<file path="src/rtl/seq_alu.sv">
// seq_alu: multi-cycle ALU for the factorial CPU datapath.
// Single-cycle ops complete one clock after start. MUL is an iterative shift-add multiplier
// that runs for WIDTH clocks. Results and flags are registered and held between completions.
module seq_alu #(
    parameter int unsigned WIDTH = 8
) (
    input  logic             clk,
    input  logic             reset,
    input  logic [WIDTH-1:0] a_i,
    input  logic [WIDTH-1:0] b_i,
    input  logic [2:0]       op_i,
    input  logic             start_i,
    output logic             busy_o,
    output logic             done_o,
    output logic [WIDTH-1:0] result_o,
    output logic             zero_o,
    output logic             carry_o,
    output logic             ovf_o
);

    localparam int unsigned CntW = $clog2(WIDTH) + 1;

    localparam logic [2:0] OpAdd = 3'b000;
    localparam logic [2:0] OpSub = 3'b001;
    localparam logic [2:0] OpAnd = 3'b010;
    localparam logic [2:0] OpOr  = 3'b011;
    localparam logic [2:0] OpXor = 3'b100;
    localparam logic [2:0] OpInc = 3'b101;
    localparam logic [2:0] OpDec = 3'b110;
    localparam logic [2:0] OpMul = 3'b111;

    typedef enum logic [0:0] {StIdle, StMul} state_e;

    state_e               state_q, state_d;
    logic [2*WIDTH-1:0]   mcand_q, mcand_d;
    logic [2*WIDTH-1:0]   acc_q, acc_d;
    logic [WIDTH-1:0]     mplier_q, mplier_d;
    logic [CntW-1:0]      count_q, count_d;
    logic [WIDTH-1:0]     result_q, result_d;
    logic                 zero_q, zero_d;
    logic                 carry_q, carry_d;
    logic                 ovf_q, ovf_d;
    logic                 done_q, done_d;

    logic [WIDTH:0]       alu_ext;
    logic [2*WIDTH-1:0]   acc_sum;

    // Single-cycle datapath: bit WIDTH of the extended result is carry (add) or borrow (sub).
    always_comb begin
        alu_ext = '0;
        case (op_i)
            OpAdd:   alu_ext = {1'b0, a_i} + {1'b0, b_i};
            OpSub:   alu_ext = {1'b0, a_i} - {1'b0, b_i};
            OpAnd:   alu_ext = {1'b0, a_i & b_i};
            OpOr:    alu_ext = {1'b0, a_i | b_i};
            OpXor:   alu_ext = {1'b0, a_i ^ b_i};
            OpInc:   alu_ext = {1'b0, a_i} + (WIDTH+1)'(1);
            OpDec:   alu_ext = {1'b0, a_i} - (WIDTH+1)'(1);
            default: alu_ext = '0;
        endcase
    end

    // Next-state logic for the FSM, the multiplier and the result registers.
    always_comb begin
        state_d  = state_q;
        mcand_d  = mcand_q;
        acc_d    = acc_q;
        mplier_d = mplier_q;
        count_d  = count_q;
        result_d = result_q;
        zero_d   = zero_q;
        carry_d  = carry_q;
        ovf_d    = ovf_q;
        done_d   = 1'b0;
        acc_sum  = acc_q + (mplier_q[0] ? mcand_q : '0);

        case (state_q)
            StIdle: begin
                if (start_i) begin
                    if (op_i == OpMul) begin
                        mcand_d  = {{WIDTH{1'b0}}, a_i};
                        mplier_d = b_i;
                        acc_d    = '0;
                        count_d  = '0;
                        state_d  = StMul;
                    end else begin
                        result_d = alu_ext[WIDTH-1:0];
                        zero_d   = (alu_ext[WIDTH-1:0] == '0);
                        carry_d  = alu_ext[WIDTH];
                        ovf_d    = 1'b0;
                        done_d   = 1'b1;
                    end
                end
            end
            StMul: begin
                acc_d    = acc_sum;
                mcand_d  = mcand_q << 1;
                mplier_d = mplier_q >> 1;
                count_d  = count_q + CntW'(1);
                // Last iteration: commit the product straight from the adder output.
                if (count_q == CntW'(WIDTH - 1)) begin
                    result_d = acc_sum[WIDTH-1:0];
                    zero_d   = (acc_sum[WIDTH-1:0] == '0);
                    carry_d  = 1'b0;
                    ovf_d    = |acc_sum[2*WIDTH-1:WIDTH];
                    done_d   = 1'b1;
                    state_d  = StIdle;
                end
            end
            default: state_d = StIdle;
        endcase
    end

    // State registers; reset aborts any MUL in flight and clears all outputs.
    always_ff @(posedge clk or posedge reset) begin
        if (reset) begin
            state_q  <= StIdle;
            mcand_q  <= '0;
            acc_q    <= '0;
            mplier_q <= '0;
            count_q  <= '0;
            result_q <= '0;
            zero_q   <= 1'b0;
            carry_q  <= 1'b0;
            ovf_q    <= 1'b0;
            done_q   <= 1'b0;
        end else begin
            state_q  <= state_d;
            mcand_q  <= mcand_d;
            acc_q    <= acc_d;
            mplier_q <= mplier_d;
            count_q  <= count_d;
            result_q <= result_d;
            zero_q   <= zero_d;
            carry_q  <= carry_d;
            ovf_q    <= ovf_d;
            done_q   <= done_d;
        end
    end

    assign busy_o   = (state_q == StMul);
    assign done_o   = done_q;
    assign result_o = result_q;
    assign zero_o   = zero_q;
    assign carry_o  = carry_q;
    assign ovf_o    = ovf_q;

endmodule

</file>
<file path="config.mk">
export PLATFORM = ihp-sg13g2
export DESIGN_NAME = seq_alu
export DESIGN_NICKNAME = d
export VERILOG_FILES = /design/src/rtl/seq_alu.sv
export SDC_FILE = /design/constraint.sdc
export NUM_CORES = 1
export LEC_CHECK = 0
export ABC_CLOCK_PERIOD_IN_PS = 2700
export BUFFER_PORTS_ARGS = -buffer_cell sg13g2_buf_2
export CAP_MARGIN = 20
export CORE_MARGIN = 20
export CORE_UTILIZATION = 57
export CTS_BUF_LIST = sg13g2_buf_4 sg13g2_buf_8 sg13g2_buf_16
export DETAILED_ROUTE_END_ITERATION = 8
export HOLD_SLACK_MARGIN = 0.02
export PLACE_DENSITY = 0.8
export SETUP_SLACK_MARGIN = 0.3
export SKIP_LAST_GASP = 1
export SYNTH_ARGS = -nofsm -noshare
export SYNTH_HDL_FRONTEND = slang
export SYNTH_SLANG_ARGS = --single-unit
</file>
<file path="constraint.sdc">
create_clock -name clk -period 2.7 [get_ports clk]
set_input_delay 0 -clock clk [delete_from_list [all_inputs] [get_ports clk]]
set_output_delay 0 -clock clk [all_outputs]
set_load 0.01 [all_outputs]
</file>
# Word-level counts from Yosys, hierarchy flattened
# Cells that the tools add are included.
# W data, S select, Z words.
dict set report word_totals {
  ff_bits 57
  inputBits 22
  out_inout_bits 13
  wordCells 76
}
dict set report op_classes {
  n_addsub 6
  eq_ne 12
  n_mux 38
  bitwise_logic 4
  reduce_logical 6
}
# cell n
set op_table {}
lappend op_table {{$mux W16} 5}
lappend op_table {{$pmux W16 S2} 2}
lappend op_table {{$pmux W9 S7} 1}
lappend op_table {{$mux W8} 5}
lappend op_table {{$pmux W8 S2} 2}
lappend op_table {{$add A16 B16 Y16} 1}
lappend op_table {{$logic_not A8 Y1} 2}
lappend op_table {{$mux W1} 15}
lappend op_table {{$eq A3 B3 Y1 const B} 4}
lappend op_table {{$pmux W1 S2} 5}
lappend op_table {{$add A8 B1 Y9 const B} 1}
lappend op_table {{$add A8 B8 Y9} 1}
lappend op_table {{$sub A8 B1 Y9 const B} 1}
lappend op_table {{$sub A8 B8 Y9} 1}
lappend op_table {{$and A8 B8 Y8} 1}
lappend op_table {{$mux W4} 2}
lappend op_table {{$or A8 B8 Y8} 1}
lappend op_table {{$pmux W4 S2} 1}
lappend op_table {{$reduce_or A8 Y1} 1}
lappend op_table {{$xor A8 B8 Y8} 1}
lappend op_table {{$eq A3 B2 Y1 const B} 2}
lappend op_table {{$ne A2 B2 Y1 const B} 3}
lappend op_table {{$add A4 B1 Y4 const B} 1}
lappend op_table {{$eq A4 B3 Y1 const B} 1}
lappend op_table {{6 further kinds} 6}

# Depth between registers and ports, before layout
dict set report logic_depth {
  ltp_word 6
  ltp_mapped 15
  mapped_depth_nobuf 11
}

# Worst setup path after synthesis
# No wires, ideal clock.
dict set report synth_timing {
  path_type {reg-to-reg}
  startpoint {register mplier_q[0]}
  endpoint {register ovf_q (netlist: ovf_o)}
  setup_time_ps 126
  t_arrival_ps 1826
  slack_ps 747
  path_stages_with_launch 15
  path_buffers 3
  synth_period_minus_slack_ps 1953
  cell_sequence {dfrbpq_1 -> buf_8 -> and3_2 -> or4_1 -> buf_2 -> nor3_1 -> or3_1 -> buf_4 -> a21oi_1 -> a221oi_1 -> mux2_1 -> nor4_1 -> nand3_1 -> a221oi_1 -> a21oi_1}
}
dict set report synth_via {
  elab_chain_len 5
}
# item line
set synth_rtl {}
lappend synth_rtl {{start: declaration} 37} ;# logic [WIDTH-1:0] mplier_q, mplier_d;
lappend synth_rtl {{start signal: assignment} 131} ;# mplier_q <= mplier_d;
lappend synth_rtl {{$mux W16} 75} ;# acc_sum = acc_q + (mplier_q[0] ? mcand_q : '0);
lappend synth_rtl {{$add A16 B16 Y16} 75}
lappend synth_rtl {{$reduce_or A8 Y1} 105} ;# ovf_d = |acc_sum[2*WIDTH-1:WIDTH];
lappend synth_rtl {{$mux W1} 101} ;# if (count_q == CntW'(WIDTH - 1)) begin
lappend synth_rtl {{$pmux W1 S2} 77} ;# case (state_q)
lappend synth_rtl {{end signal: assignment} 136} ;# ovf_q <= ovf_d;
lappend synth_rtl {{end: declaration} 42} ;# logic ovf_q, ovf_d;
# No other way between the ends. The select of a mux whose other input is x is not followed.
# A chain may end at the register's enable or synchronous reset.

# Worst setup path after layout
dict set report layout_timing {
  startpoint {input port op_i[2]}
  endpoint {register carry_q (netlist: carry_o)}
}
dict set report layout_via {
  elab_chain_len 5
  word_cells_on_any_way 14
}
# item line
set layout_rtl {}
lappend layout_rtl {{start: declaration} 11} ;# input logic [2:0] op_i,
lappend layout_rtl {{$eq A3 B3 Y1 (tied with other cells)} 51} ;# case (op_i)
lappend layout_rtl {{$pmux W9 S7} 51}
lappend layout_rtl {{$mux W1} 80} ;# if (op_i == OpMul) begin
lappend layout_rtl {{$mux W1} 79} ;# if (start_i) begin
lappend layout_rtl {{$pmux W1 S2} 77}
lappend layout_rtl {{end signal: assignment} 135} ;# carry_q <= carry_d;
lappend layout_rtl {{end: declaration} 41} ;# logic carry_q, carry_d;
# Several ways; a longest one is shown, not always the timed one. The select of a mux whose other input is x is not followed.

==> impl_metrics.env <==
export IMPL_status="finished with violations"
export IMPL_violations="fanout limit"
export IMPL_syn_to_final_growth_pct=14.9
export IMPL_rsz0062_at_grt="false"
export IMPL_cts_tree="built"
export IMPL_finClkSkew_ns=0.00705
export IMPL_fp_row_count=33
export IMPL_grt_max_degree=17
export IMPL_synth_cell_types=36
export IMPL_drive_above_1_share=0.0759
export IMPL_finalPower_mw=4.33
export IMPL_switchingPower_mw=1.35
export IMPL_die_area_um2=28700
export IMPL_grt_pass1_wl_um=34500
export IMPL_yosys_warnings=1
export IMPL_num_vias=6009
export IMPL_worstPathRequired_ns=3.04
export IMPL_setup_viol=0
export IMPL_drt_total_wl_um=21800
export IMPL_placed_cells=794
export IMPL_irDropWorstVdd_uv=6710
export IMPL_clock_latency_ns=0.45
export IMPL_cp_cell_sequence="dlygate4sd3_1 > buf_2 > buf_1 > nor2_2 > nand3_1 > nand3_1 > a221oi_1 > o21ai_1 > a21o_1 > a221oi_1 > buf_2 > o21ai_1 > a21oi_1 > mux2_1 > o21ai_1 > dlygate4sd3_1"
export IMPL_seq_area_frac_synth=0.292
export IMPL_cpMostUsedCell="o21ai_1"
export IMPL_maxCapViolCount=0
export IMPL_startpoint_type="input port"
export IMPL_yosysTopAreaCell="dfrbpq_1"
export IMPL_ant_nets=0
export IMPL_drtPass1Iterations=5
export IMPL_syn_nets=791
export IMPL_netlist_area_leader_share=0.292
export IMPL_cp_max_fo=7
export IMPL_synth_area_per_cell_um2=12.4
export IMPL_htreeDepth=4
export IMPL_post_route_util=0.682
export IMPL_path_buf_inv=5
export IMPL_fin_tns_setup_ns=0
export IMPL_grt_pass1_vias=5475
export IMPL_drv_fanout=1
export IMPL_die_h_um=169
export IMPL_power_internal_mw=2.98
export IMPL_slew_viol_final=0
export IMPL_grt_usage=0.104
export IMPL_synth_area_leaders="dfrbpq_1 (29%), o21ai_1 (8.7%), nand2_1 (7.7%)"
export IMPL_synthesis_area_um2=9560
export IMPL_yosysMostFrequentCell="nand2_1"
export IMPL_finalCritPeriodShare=0.845
export IMPL_ys_flop_type="dfrbpq_1"
export IMPL_dpl_cell_area_um2=9660
export IMPL_clk_pin_slew_ns=0.03
export IMPL_timing_fmax_mhz=438
export IMPL_report_final_hold_viol_count=0
export IMPL_gp_congestion=0.529
export IMPL_power_share_clock=0.290
export IMPL_synth_top_cells_by_count="nand2_1 (102), o21ai_1 (92), nor2_1 (74)"
export IMPL_p_seq_frac=0.406
export IMPL_numCtsBuffers=17
export IMPL_synthCells=769
export IMPL_hold_ws_ns=0.0456
export IMPL_start_util=0.593
export IMPL_viasPerCell=7.02
export IMPL_taps=0
export IMPL_tightest_slew_ns=0.447
export IMPL_root_buffer="buf_4"
export IMPL_fin_area_um2=11000
export IMPL_antenna_cells=0
export IMPL_fin_crit_ns=2.28
export IMPL_clock_sinks=57
export IMPL_cp_slowest_cell="dlygate4sd3_1"
export IMPL_max_stage_delay_ns=0.38
export IMPL_setup_ws_ns=0.418
export IMPL_remaining_drc_errors=0
export IMPL_io_pins=35
export IMPL_portBuffers=34
export IMPL_crit_path_end_kind="register"
export IMPL_synth_seq_cells=57
export IMPL_hpwlAfterDp_um=16300
export IMPL_p_sw_frac=0.313
export IMPL_crit_family="buffers and inverters"
export IMPL_p_leak_nw=394
export IMPL_power_frac_comb=0.305
export IMPL_antenna_found_initial=0
export IMPL_stdcell_count=856
export IMPL_wl_per_cell_um=25.4
export IMPL_cts_buffer_depth=2
export IMPL_final_nets=873
export IMPL_die_x_um=169
export IMPL_place_ws_ns=0.365
export IMPL_relSlewSlack=0.822
export IMPL_criticalPathCategory="in -> reg"
export IMPL_power_density_nw_per_um2=394
export IMPL_coreArea_um2=16100
export IMPL_initialDrtViolationCount=523
export IMPL_holdCritPathClass="in -> reg"
export IMPL_arrival_ns=2.62
export IMPL_grt_overflow=0
## worst min-delay path, stage by stage
cell and delay, ns:
buf_2 0.09, and4_1 0.17, nand2_1 0.07, o21ai_1 0.05
nand2_1 0.04, o21ai_1 0.04
## sequential cells by signal, indices dropped and copies added (netlist names)
register	count
acc_q	16
result_o	8
mcand_q	16
busy_o	1
zero_o	1
mplier_q	8
ovf_o	1
done_o	1
carry_o	1
count_q	4
## power by group through the flow
stage          Sequential [mW]  Clock [mW]  Combinational, mW
2_1_floorplan             1.66           0              0.991
3_3_place_gp              1.75           0               1.18
3_5_place_dp              1.76           0               1.22
4_1_cts                   1.75        1.27               1.28
5_1_grt                   1.78        1.31               1.45
6_report                  1.76        1.25               1.32
## path summary, 6_finish.rpt
kind                                    end  slack (ns)  cells past startpoint   startpoint
min in group asynchronous        count_q[1]        0.19                      3        reset
max in group asynchronous       mplier_q[7]        1.74                      6        reset
worst max register to register        ovf_o        0.43                     13  mplier_q[0]
worst max-delay path                carry_o        0.42                     16      op_i[2]
worst min-delay path             mcand_q[2]        0.05                      6      op_i[1]
worst min register to register  mplier_q[6]        0.29                      2  mplier_q[7]
## repair_timing
item,CTS,global route
hold buffers,28,0
hold endpoints to repair,27,0
endpoints found under the setup margin,0,3
setup buffers,0,10
resized for setup,0,4
## placed cells by master (no fill, tap or decap), drive strengths merged
master       count
buf            120
nand2          103
o21ai           92
nor2            75
a21oi           58
dfrbpq          57
inv             51
xnor2           34
nand3           33
a21o            29
dlygate4sd3     28
nor3            23
and2            22
a22oi           20
a221oi          20
nand4           16
xor2            10
nand2b          10
mux2             9
or2              8
or3              8
and3             7
or4              6
nor4             6
and4             4
nor2b            4
nand3b           3
## cell families (layout without fill, tap and decap cells)
group	count (synthesis)	in the layout	synth area share
and+or+nand+nor	328	328	0.299
xor gates and xnor gates	44	44	0.0668
muxes	9	9	0.0171
buffers and inverters	112	199	0.0911
AOI/OAI and AO/OA	219	219	0.234
DFF	57	57	0.292
## per-layer routing
layer   global-route usage  wire, um  up-vias
Metal5            0.000865        83        -
Metal4             0.00658      1710       10
Metal3               0.159      9670      341
Metal2               0.262     10300     2784
Metal1                   -         -     2874
## area by class of cell
cell class                      instances  area (um2)
Clock buffer                           17         740
Clock inverter                          7        38.1
Fill cell                             785        5120
Inverter                               44         240
Multi-Input combinational cell        600        5900
Sequential cell                        57        2790
Timing Repair Buffer                  131        1270
Power figures use the tool's default switching activity.
